## src/rtl/sev_seg_pkg.sv

```systemverilog
`default_nettype none
// ============================================================================
// sev_seg_pkg : segment bit positions, hex-to-segment table, polarity helper
// Rev 1.0
// ============================================================================
package sev_seg_pkg;

    localparam int SEG_A  = 0;
    localparam int SEG_B  = 1;
    localparam int SEG_C  = 2;
    localparam int SEG_D  = 3;
    localparam int SEG_E  = 4;
    localparam int SEG_F  = 5;
    localparam int SEG_G  = 6;
    localparam int SEG_DP = 7;

    // Active-high {g,f,e,d,c,b,a} patterns for 0..F (lower-case b and d)
    localparam logic [6:0] HEX_SEG_TABLE [16] = '{
        7'h3F, 7'h06, 7'h5B, 7'h4F, 7'h66, 7'h6D, 7'h7D, 7'h07,
        7'h7F, 7'h6F, 7'h77, 7'h7C, 7'h39, 7'h5E, 7'h79, 7'h71
    };

    function automatic logic [7:0] apply_polarity(input logic [7:0] value,
                                                  input logic       active_low);
        return active_low ? ~value : value;
    endfunction

endpackage
`default_nettype wire

```

## src/rtl/hex_to_sev_seg.sv

```systemverilog
`default_nettype none
// ============================================================================
// hex_to_sev_seg : combinational nibble to active-high 7-segment decoder
// Rev 1.0
// ============================================================================
module hex_to_sev_seg
    import sev_seg_pkg::*;
(
    input  logic [3:0] nibble,
    output logic [6:0] seg
);

    assign seg = HEX_SEG_TABLE[nibble];

endmodule
`default_nettype wire

```

## src/rtl/sev_seg_scan_ctrl.sv

```systemverilog
`default_nettype none
// ============================================================================
// sev_seg_scan_ctrl : multiplexed 7-segment scanner, double-buffered, PWM dimmed
// Rev 1.0
// ============================================================================
module sev_seg_scan_ctrl
    import sev_seg_pkg::*;
#(
    parameter int N_DIGITS   = 8,
    parameter int SCAN_DIV   = 15,
    parameter int PWM_BITS   = 3,
    parameter bit ACTIVE_LOW = 1'b1,
    localparam int IDX_W     = $clog2(N_DIGITS)
) (
    input  logic                    clk_slw,
    input  logic                    reset,
    input  logic                    load,
    input  logic [4*N_DIGITS-1:0]   digits,
    input  logic [N_DIGITS-1:0]     dp,
    input  logic [N_DIGITS-1:0]     blank,
    input  logic [PWM_BITS-1:0]     brightness,
    output logic [7:0]              sev_seg_leds,
    output logic [N_DIGITS-1:0]     an,
    output logic [IDX_W-1:0]        digit_idx,
    output logic                    update_pending
);

    localparam logic [IDX_W-1:0]    LAST_IDX = IDX_W'(N_DIGITS - 1);
    localparam logic [7:0]          SEG_OFF  = ACTIVE_LOW ? 8'hFF : 8'h00;
    localparam logic [N_DIGITS-1:0] AN_OFF   = ACTIVE_LOW ? '1 : '0;

    logic [SCAN_DIV-1:0]   div_cnt;
    logic [IDX_W-1:0]      idx;
    logic                  dwell_end;
    logic                  frame_end;

    logic [4*N_DIGITS-1:0] pend_digits;
    logic [N_DIGITS-1:0]   pend_dp;
    logic [N_DIGITS-1:0]   pend_blank;
    logic [4*N_DIGITS-1:0] act_digits;
    logic [N_DIGITS-1:0]   act_dp;
    logic [N_DIGITS-1:0]   act_blank;

    logic [3:0]            cur_nibble;
    logic [6:0]            cur_seg7;
    logic                  lit;
    logic [7:0]            segs_hi;
    logic [N_DIGITS-1:0]   an_hi;

    assign dwell_end = &div_cnt;
    assign frame_end = dwell_end && (idx == LAST_IDX);

    always_ff @(posedge clk_slw) begin
        if (reset) begin
            div_cnt <= '0;
            idx     <= '0;
        end else begin
            div_cnt <= div_cnt + SCAN_DIV'(1);
            if (dwell_end) begin
                idx <= frame_end ? '0 : idx + IDX_W'(1);
            end
        end
    end

    // Commit reads the pending buffer before a same-edge load overwrites it
    always_ff @(posedge clk_slw) begin
        if (reset) begin
            pend_digits    <= '0;
            pend_dp        <= '0;
            pend_blank     <= '1;
            act_digits     <= '0;
            act_dp         <= '0;
            act_blank      <= '1;
            update_pending <= 1'b0;
        end else begin
            if (load) begin
                pend_digits <= digits;
                pend_dp     <= dp;
                pend_blank  <= blank;
            end
            if (frame_end && update_pending) begin
                act_digits <= pend_digits;
                act_dp     <= pend_dp;
                act_blank  <= pend_blank;
            end
            if (load) begin
                update_pending <= 1'b1;
            end else if (frame_end) begin
                update_pending <= 1'b0;
            end
        end
    end

    assign cur_nibble = act_digits[{idx, 2'b00} +: 4];

    hex_to_sev_seg u_hex_to_sev_seg (
        .nibble (cur_nibble),
        .seg    (cur_seg7)
    );

    // div_cnt==0 is the inter-digit dead cycle that hides anode switching ghosting
    assign lit = !act_blank[idx]
              && (div_cnt != '0)
              && (div_cnt[SCAN_DIV-1 -: PWM_BITS] <= brightness);

    always_comb begin
        segs_hi = 8'h00;
        an_hi   = '0;
        if (lit) begin
            segs_hi[SEG_G:SEG_A] = cur_seg7;
            segs_hi[SEG_DP]      = act_dp[idx];
            an_hi                = N_DIGITS'(1) << idx;
        end
    end

    always_ff @(posedge clk_slw) begin
        if (reset) begin
            sev_seg_leds <= SEG_OFF;
            an           <= AN_OFF;
            digit_idx    <= '0;
        end else begin
            sev_seg_leds <= apply_polarity(segs_hi, ACTIVE_LOW);
            an           <= ACTIVE_LOW ? ~an_hi : an_hi;
            digit_idx    <= idx;
        end
    end

endmodule
`default_nettype wire

```

## config.mk

```make
export PLATFORM = asap7
export DESIGN_NAME = sev_seg_scan_ctrl
export DESIGN_NICKNAME = d
export VERILOG_FILES = /design/src/rtl/sev_seg_pkg.sv /design/src/rtl/hex_to_sev_seg.sv /design/src/rtl/sev_seg_scan_ctrl.sv
export SDC_FILE = /design/constraint.sdc
export NUM_CORES = 1
export LEC_CHECK = 0
export ABC_AREA = 1
export BUFFER_PORTS_ARGS = -buffer_cell BUFx2_ASAP7_75t_R
export CORE_UTILIZATION = 28
export CORNER = TC
export CTS_CLUSTER_DIAMETER = 20
export DETAILED_ROUTE_END_ITERATION = 10
export PLACE_DENSITY = 0.56
export SYNTH_ARGS = -nofsm -noshare
export SYNTH_HDL_FRONTEND = slang
export SYNTH_SLANG_ARGS = --single-unit
```

## constraint.sdc

```tcl
# times in ps, capacitances in fF
create_clock -name clk_slw -period 310 [get_ports clk_slw]
set_input_delay 15.5 -clock clk_slw [delete_from_list [all_inputs] [get_ports clk_slw]]
set_output_delay 15.5 -clock clk_slw [all_outputs]
set_load 1 [all_outputs]
```

# Word-level counts from Yosys, hierarchy flattened
# Memory sizes are Yosys's and may differ from the RTL's.
# Cells that the tools add are included.
totals:
  romBits: 112
  word_cells: 43
  in_bits: 54
  out_inout_bits: 20
  register_bits: 134
  mem_count: 1
classes:
  eq_ne: 1
  n_lt_le_gt_ge: 3
  mux: 11
  add_sub_neg: 2
  bitwise: 3
  n_reduce_logical: 8
  shift: 2
mem_list:
  columns: ["memory", "depth", "width", "read_ports", "rd_ports_with_merged_regs", "wr", "line_no", "rtl"]
  rows:
  - ["(name not given)", 16, 7, 1, 0, 0, "hex_to_sev_seg.sv:13", "assign seg = HEX_SEG_TABLE[nibble];"]
op_table:
  columns: ["op", "count"]
  rows:
  - ["indexed part select 32 x 6 -> 4 bit", 1]
  - ["two-way mux 8 bit", 2]
  - ["inverter 8 bit", 2]
  - ["adder 15 x 1 -> 15 bit (second input constant)", 1]
  - ["AND reduction 15 bit", 1]
  - ["nonzero test 15 bit", 1]
  - ["two-way mux 7 bit", 2]
  - ["left shift 1 x 3 -> 8 bit (first input constant)", 1]
  - ["binary-select mux 1 bit (select 3 bit)", 2]
  - [">= comparator 5 bit (second input constant)", 1]
  - ["inverter 4 -> 5 bit", 1]
  - ["logical AND 1 bit", 4]
  - ["less-than comparator 3 x 4 -> 1 bit (second input constant)", 1]
  - ["two-way mux 1 bit", 4]
  - ["adder 3 x 1 -> 3 bit (second input constant)", 1]
  - ["equality test 3 bit (second input constant)", 1]
  - ["less-or-equal comparator 3 bit", 1]
  - ["two-way mux 3 bit", 1]
  - ["nonzero test 2 bit", 1]
  - ["logical NOT 1 bit", 1]

# Longest topological paths before layout
# Gate-level depths: netlist of run 1.
depth:
  depth_word: 7
  ltp_mapped: 11
  mapped_depth_nobuf: 9

# Modules after synthesis
# Synthesis of run 1 repeated with hierarchy kept, for this count alone.
unflattened:
  hier_cells: 734
  area_unflattened_um2: 95.003
modules_own_cells:
  columns: ["module", "n_inst", "area_each_um2", "seq_area_each_um2", "cells_per_inst"]
  rows:
  - ["sev_seg_scan_ctrl", 1, 90.148, 39.074, 693]
  - ["hex_to_sev_seg", 1, 4.855, 0.000, 41]

# Least setup slack after synthesis of run 1
# No wires, ideal clock.
synth_timing:
  path_type: "register -> register"
  startpoint: "register div_cnt[2]"
  endpoint: "register act_digits[0]"
  setup_ps: 21.5
  synth_period_minus_slack_ps: 293.8
  t_required_ps: 288.5
  path_stages_with_launch: 11
  n_path_buf: 2
  t_arrival_ps: 272.4
  slack_ps: 16.2
  path_cell_list: "DFFHQNx1 -> NOR2x1 -> NAND2x1 -> NOR2x1 -> AND4x2 -> NAND2x2 -> NOR2x2 -> BUFx6f -> BUFx12f -> NAND2x1 -> AOI21x1"
synth_via:
  elab_chain_cells: 3
synth_rtl:
  columns: ["element", "line_no", "rtl"]
  rows:
  - ["start: declaration", "sev_seg_scan_ctrl.sv:32", "logic [SCAN_DIV-1:0] div_cnt;"]
  - ["start signal: assignment", "sev_seg_scan_ctrl.sv:58", "div_cnt <= div_cnt + SCAN_DIV'(1);"]
  - ["AND reduction 15 bit", "sev_seg_scan_ctrl.sv:50", "assign dwell_end = &div_cnt;"]
  - ["logical AND 1 bit", "sev_seg_scan_ctrl.sv:51", "assign frame_end = dwell_end && (idx == LAST_IDX);"]
  - ["logical AND 1 bit", "sev_seg_scan_ctrl.sv:81", "if (frame_end && update_pending) begin"]
  - ["end signal: assignment", "sev_seg_scan_ctrl.sv:82", "act_digits <= pend_digits;"]
  - ["end: declaration", "sev_seg_scan_ctrl.sv:40", "logic [4*N_DIGITS-1:0] act_digits;"]
# Every way passes these cells.
# A chain may end at the register's enable or synchronous reset.

# Final worst setup path of run 1
layout_timing:
  startpoint: "register idx[1]"
  endpoint: "register act_digits[9]"
layout_via:
  elab_chain_cells: 3
layout_rtl:
  columns: ["element", "line_no", "rtl"]
  rows:
  - ["start: declaration", "sev_seg_scan_ctrl.sv:33", "logic [IDX_W-1:0] idx;"]
  - ["start signal: assignment", "sev_seg_scan_ctrl.sv:60", "idx <= frame_end ? '0 : idx + IDX_W'(1);"]
  - ["equality test 3 bit", "sev_seg_scan_ctrl.sv:51", null]
  - ["logical AND 1 bit", "sev_seg_scan_ctrl.sv:51", null]
  - ["logical AND 1 bit", "sev_seg_scan_ctrl.sv:81", null]
# Every way passes these cells.

==> results.py, run 1 <==
metrics = {
    "clocking": {
        "root_buffer": "BUFx4",
        "htreeDepth": 4,
        "cts_tree": "done",
        "clk_pin_slew_ps": 18,
        "cts.path.max_buffers": 2,
        "cts_sinks": 134,
        "clk_latency_ps": 84,
        "cts_buffers": 17,
        "cts_setup_buffers": 0,
    },
    "worst_setup_path": {
        "crit_type": "reg2reg",
        "slowest_stage": "DFFHQNx1",
        "crit_cells": 6,
        "crit_end": "act_digits[9]",
        "worst_r2r_endpoint": "act_digits[9]",
        "cp.required_ps": 375,
        "critical-path-top-delay-family": "simple AND/OR/NAND/NOR gates",
        "crit_start": "idx[1]",
        "path_buf_inv": 1,
        "rr_startpoint": "idx[1]",
        "slowest_delay_ps": 73,
        "cp_cell_sequence": "NOR2x1 -> AND2x2 -> NAND2x2 -> BUFx6f -> OAI21x1 -> AOI21x1",
        "timing.reg2reg.setup_slack_ps": 3,
        "crit_fanout": 41,
        "worst_setup_path_end_kind": "register",
        "reg2reg_depth": 6,
        "cp-start-kind": "register",
        "arrival_ps": 372,
    },
    "synthesis": {
        "synthTopCellsByArea": "DFFHQNx1 40%, OAI21x1 9.6%, AOI21x1 9.5%",
        "ys_warn_count": 1,
        "synth.avg_cell_area_sq_um": 0.123,
        "synth_top_area_cell": "DFFHQNx1",
        "synth_top_area_share": 0.399,
        "ys_ff_latch": 134,
        "synth.distinct_cells": 32,
        "syn_nets": 849,
        "synth_area_sq_um": 98.0,
        "netlist_instances": 795,
        "ys_seq_area_frac": 0.399,
    },
    "place": {
        "place_inst": 988,
        "place_hpwl_mm": 1.33,
        "gp_congestion": 0.548,
        "portBuffers": 73,
        "pre_cts_slack_ps": 6.75,
    },
    "status": {
        "status": "completed",
    },
    "pwr": {
        "p_int_mw": 0.981,
        "clock_power_share": 0.485,
        "ir_worst_vdd_mv": 4.09,
        "power_frac_comb": 0.097,
        "p_per_area_nw_per_um2": 10200,
        "leakagePower_nw": 118,
        "switching_share": 0.228,
        "power.switching_mw": 0.290,
        "pwr-share-seq": 0.418,
        "total_power_mw": 1.27,
    },
    "final_layout": {
        "multiInputGateArea_sq_um": 48.3,
        "diodes": 0,
        "area_growth_pct": 27.4,
        "fin_cells": 1181,
        "drive_above_1_share": 0.396,
        "fin_nets": 1086,
        "fillers": 1680,
        "area.sequential_sq_um": 39.1,
    },
    "detailed_routing": {
        "drtAntennaViolNets": 0,
        "vias": 6895,
        "via_per_inst": 5.84,
        "drtPass1Iterations": 3,
        "drc": 0,
        "avgRoutedWirePerCell_um": 1.61,
        "drt-total-wl_mm": 1.90,
        "initialDrtViolationCount": 120,
    },
    "grt": {
        "grt_pass1_wl_mm": 3.18,
        "grt_usage": 0.0564,
        "grt_overflow": 0,
        "grt_max_degree": 44,
        "grt_pass1_vias": 6725,
    },
    "timing": {
        "setup_viol": 0,
        "rsz0062_at_grt": "true",
        "fmax_mhz": 3250,
        "hold_ws_ps": 3.16,
        "clock_skew_ps": 5.65,
        "slew_viol_final": 0,
        "fin_crit_sh": 0.991,
        "tightest_slew_ps": 129,
        "worst_slew_margin_rel": 0.596,
        "min_period_ps": 307,
        "fin_ws_ps": 2.64,
        "hold_viol": 0,
    },
    "floorplan": {
        "die_x_um": 20.7,
        "initial_core_util": 0.287,
        "die_area_sq_um": 429,
        "fp.coreArea_sq_um": 342,
        "pin_count": 74,
        "row_count": 68,
        "die_h_um": 20.7,
    },
    "hold_path": {
        "hold_class": "in2reg",
    },
    "flow_run": {
        "max-cap-violations": 0,
    },
}
==> per-stage QoR <==
step                setup TNS (ps)  utilization  area [sq um]
global route                 -14.3        0.365           125
detailed placement               0        0.311           106
CTS                              0        0.363           124
finish                           0        0.365           125
floorplan                        0            -          98.0
global placement                 0        0.311           106
==> cells in the final DEF (no fill, tap or decap), types with 5 or more instances in the layout <==
master	Yosys	final
NAND2x1	84	81
NOR2x1	61	60
DFFHQNx1	134	133
OAI21x1	81	81
BUFx2	35	233
BUFx6f	3	6
AOI21x1	80	80
BUFx3	4	25
AND3x1	12	12
AO21x1	18	18
OA21x2	90	90
AO22x1	5	5
BUFx10	0	19
AND2x2	6	6
OR3x1	6	6
INVx1	145	144
INVx2	4	5
==> flip-flops by register name, indices dropped and copies added (netlist names), 3 cells and up <==
name          cells
pend_dp           8
act_digits       32
div_cnt          15
act_blank         8
act_dp            8
pend_blank        8
digit_idx         3
sev_seg_leds      8
an                8
idx               3
pend_digits      32
==> layout make-up <==
cell class	instances	area share
Clock buffer	23	0.0436
Clock inverter	9	0.00829
Inverter	149	0.0528
Multi-Input combinational cell	464	0.387
Sequential cell	134	0.313
Tap cell	136	0.0318
Timing Repair Buffer	266	0.164
==> synth_stat cells (all sizes together) <==
master  number
DFFHQN     134
AO22         5
BUF         48
INV        149
AO21        18
OA211        1
OA21        90
OR3          6
NOR2        63
AND3        13
OR2          2
OA22         1
AOI21       80
AOI211       1
OAI21       81
NAND3        4
AND4         2
AND2         6
AOI22        4
NAND2       85
NOR3         2
==> worst min-delay path by stage <==
stage	from	endpoint	slack [ps]	depth (start not counted)
global route	digits[19]	pend_digits[19]	0.07	5
detailed placement	blank[7]	pend_blank[7]	41	3
CTS	dp[1]	pend_dp[1]	0.7	5
finish	dp[1]	pend_dp[1]	3	5
floorplan	blank[7]	pend_blank[7]	23	2
global placement	blank[7]	pend_blank[7]	41	3
==> routing by layer <==
metal | wire [um] | global-route usage
M7 | 0 | 0
M6 | 0 | 0
M5 | 56 | 0.0177
M4 | 84 | 0.0155
M3 | 872 | 0.102
M2 | 885 | 0.141
==> tightest hold or removal path, cell delays in order <==
cell and delay [ps]:
BUFx2 15, BUFx2 17, BUFx2 17, OA21x2 22
BUFx2 17
==> repair_timing <==
| item | CTS | global route |
|---|---|---|
| setup endpoints to repair | 0 | 17 |
| resized for setup | 0 | 6 |
| hold endpoints to repair | 51 | 3 |
| hold buffers | 158 | 3 |
==> power groups by stage <==
stage               sequential, mW  combinational [mW]  clock, mW
CTS                          0.532               0.122      0.624
finish                       0.532               0.123      0.617
global route                 0.531               0.130      0.641
global placement             0.548              0.0865          0
detailed placement           0.548              0.0865          0
floorplan                    0.547              0.0683          0
==> cell families (layout without fill, tap and decap cells) <==
logic type,Yosys count,in the layout,share of synthesized area
flip-flops,134,134,0.399
AO/OA/AOI/OAI,281,281,0.319
AND/OR/NAND/NOR,183,183,0.172
buffers and inverters,197,447,0.111
Power figures use the tool's default switching activity.
==> run 2: changes to the inputs <==
--- a/config.mk
+++ b/config.mk
@@ -6,12 +6,12 @@
 export NUM_CORES = 1
 export LEC_CHECK = 0
 export ABC_AREA = 1
-export BUFFER_PORTS_ARGS = -buffer_cell BUFx2_ASAP7_75t_R
 export CORE_UTILIZATION = 28
 export CORNER = TC
 export CTS_CLUSTER_DIAMETER = 20
 export DETAILED_ROUTE_END_ITERATION = 10
-export PLACE_DENSITY = 0.56
+export DONT_BUFFER_PORTS = 1
+export PLACE_DENSITY = 0.54
 export SYNTH_ARGS = -nofsm -noshare
 export SYNTH_HDL_FRONTEND = slang
 export SYNTH_SLANG_ARGS = --single-unit
==> constraint.sdc (replaced) <==
# times in ps, capacitances in fF
create_clock -name clk_slw -period 310 [get_ports clk_slw]
set_input_delay 62 -clock clk_slw [delete_from_list [all_inputs] [get_ports clk_slw]]
set_output_delay 62 -clock clk_slw [all_outputs]
set_load 1 [all_outputs]
==> run 2 against run 1 <==
Compared with the run above: die area is the same; worst setup slack improved by 11 ps; clock power rose by 4.9%; sequential power barely moved; sequential share of layout area is 2.3 points higher; critical path depth up 4; final cell count down 10%; register-to-register slack better by 11 ps; largest cell class unchanged; highest routed layer unchanged.
==> results.py, run 2 (synthesis gave the netlist of run 1 again) <==
metrics = {
    "pwr": {
        "p_per_area_nw_per_um2": 11000,
        "switching_share": 0.229,
        "ir_worst_vdd_mv": 5.17,
        "total_power_mw": 1.27,
        "power_frac_comb": 0.074,
        "pwr-share-seq": 0.418,
        "power.switching_mw": 0.291,
        "leakagePower_nw": 109,
        "clock_power_share": 0.509,
        "p_int_mw": 0.981,
    },
    "floorplan": {
        "pin_count": 74,
        "die_x_um": 20.7,
        "die_h_um": 20.7,
        "initial_core_util": 0.287,
        "fp.coreArea_sq_um": 342,
        "die_area_sq_um": 429,
        "row_count": 68,
    },
    "detailed_routing": {
        "drc": 0,
        "drtAntennaViolNets": 0,
        "avgRoutedWirePerCell_um": 1.76,
        "drtPass1Iterations": 2,
        "initialDrtViolationCount": 95,
        "drt-m2-wl_um": 869,
        "via_per_inst": 6.11,
        "drt-total-wl_mm": 1.86,
        "wl_m3_um": 828,
        "vias": 6458,
        "wl_m4_um": 105,
    },
    "clocking": {
        "cts_tree": "done",
        "cts_sinks": 134,
        "cts_buffers": 17,
        "cts_setup_buffers": 0,
        "cts.path.max_buffers": 2,
        "clk_pin_slew_ps": 17,
        "htreeDepth": 4,
        "cts_hold_buf": 107,
        "root_buffer": "BUFx4",
        "clk_latency_ps": 86,
    },
    "worst_setup_path": {
        "crit_fanout": 25,
        "reg2reg_depth": 10,
        "cp_common_cell": "NAND2x1",
        "cp_cell_sequence": "BUFx6f -> NOR2x1 -> INVx1 -> AOI21x1 -> OAI21x1 -> NAND2x1 -> NAND2x1 -> NAND2x1 -> AOI21x1 -> NAND2x1",
        "cp-start-kind": "register",
        "slowest_stage": "DFFHQNx1",
        "slowest_delay_ps": 64,
        "cp.required_ps": 381,
        "crit_type": "reg2reg",
        "worst_setup_path_end_kind": "register",
        "arrival_ps": 367,
    },
    "final_layout": {
        "drive_above_1_share": 0.311,
        "area_growth_pct": 18.5,
        "final_common_cell": "INVx1",
        "mostFrequentLayoutCells": "144 x INVx1, 133 x DFFHQNx1, 106 x BUFx2",
        "top_regs": "act_digits x32, pend_digits x32, div_cnt x15",
        "fin_nets": 962,
        "fillers": 1651,
        "diodes": 0,
    },
    "timing": {
        "setup_viol": 0,
        "tightest_slew_ps": 185,
        "fmax_mhz": 3370,
        "slew_viol_final": 0,
        "fin_crit_sh": 0.957,
        "min_period_ps": 297,
        "worst_slew_margin_rel": 0.420,
        "hold_ws_ps": 7.22,
        "clock_skew_ps": 5.71,
        "rsz0062_at_grt": "false",
        "setup-tns-final_ps": 0,
        "hold_viol": 0,
    },
    "flow_run": {
        "max-cap-violations": 0,
    },
    "grt": {
        "grt_max_degree": 59,
        "grt_overflow": 0,
        "grt_pass1_wl_mm": 2.97,
        "grt_usage": 0.0548,
        "grt_pass1_vias": 6033,
    },
    "status": {
        "status": "completed",
    },
    "place": {
        "place_hpwl_mm": 1.30,
        "portBuffers": 0,
        "gp_congestion": 0.536,
    },
    "hold_path": {
        "hold_depth": 4,
        "hold_class": "in2reg",
    },
}
run 2: changes by cell type in the layout (fill, tap and decap cells not counted), moves of 2 or more:
cell | previous run | this run
BUFx3 | 25 | 28
INVx3 | 4 | 1
INVx6 | 1 | 3
BUFx2 | 233 | 106
NAND2x2 | 4 | 1
BUFx10 | 19 | 17
NAND2x1 | 81 | 84
run 2: power by group through the flow:
stage,registers [mW],logic (mW),clock network [mW]
after floorplan,0.547,0.0683,0
after global placement,0.548,0.0614,0
after detailed placement,0.548,0.0611,0
after CTS,0.531,0.0942,0.657
after global routing,0.531,0.0990,0.673
final,0.532,0.0938,0.647
run 2: path summary, 6_finish.rpt:
kind | endpoint | slack, ps | from
max reg2reg | sev_seg_leds[6] | 13 | idx[0]
min reg2reg | act_dp[1] | 62 | act_dp[1]
max | sev_seg_leds[6] | 13 | idx[0]
min | pend_blank[7] | 7 | reset
run 2: critical path, delay by kind of cell (launching register included):
| family | cells | cell delay (ps) |
|---|---|---|
| and+or+nand+nor | 5 | 111 |
| buffers and inverters | 2 | 50 |
| DFF | 1 | 64 |
| AOI/OAI and AO/OA | 3 | 43 |
run 2: through the flow:
step / util / std cells / cell area (sq um) / worst slack [ps]
after global placement: 0.296 / 918 / 101 / 19.0
after global routing: 0.340 / 1057 / 116 / 1.07
after floorplan: - / 795 / 98.0 / 16.1
after CTS: 0.340 / 1057 / 116 / 17.8
final: 0.340 / 1057 / 116 / 13.2
after detailed placement: 0.296 / 918 / 101 / 17.5
run 2: layout make-up:
| type | count | area, sq um | share of cell area |
|---|---|---|---|
| Clock buffer | 22 | 5.55 | 0.0478 |
| Clock inverter | 10 | 1.47 | 0.0127 |
| Inverter | 149 | 6.59 | 0.0567 |
| Multi-Input combinational cell | 464 | 48.0 | 0.414 |
| Sequential cell | 134 | 39.1 | 0.337 |
| Tap cell | 136 | 3.97 | 0.0341 |
| Timing Repair Buffer | 142 | 11.4 | 0.0984 |
run 2: layer usage:
layer / GRT usage / up-vias / share of wire
M1: - / 2746 / -
M2: 0.133 / 3468 / 0.47
M3: 0.0978 / 192 / 0.45
M4: 0.0210 / 52 / 0.057
M5: 0.0179 / 0 / 0.030
M6: 0 / 0 / 0
M7: 0 / - / 0
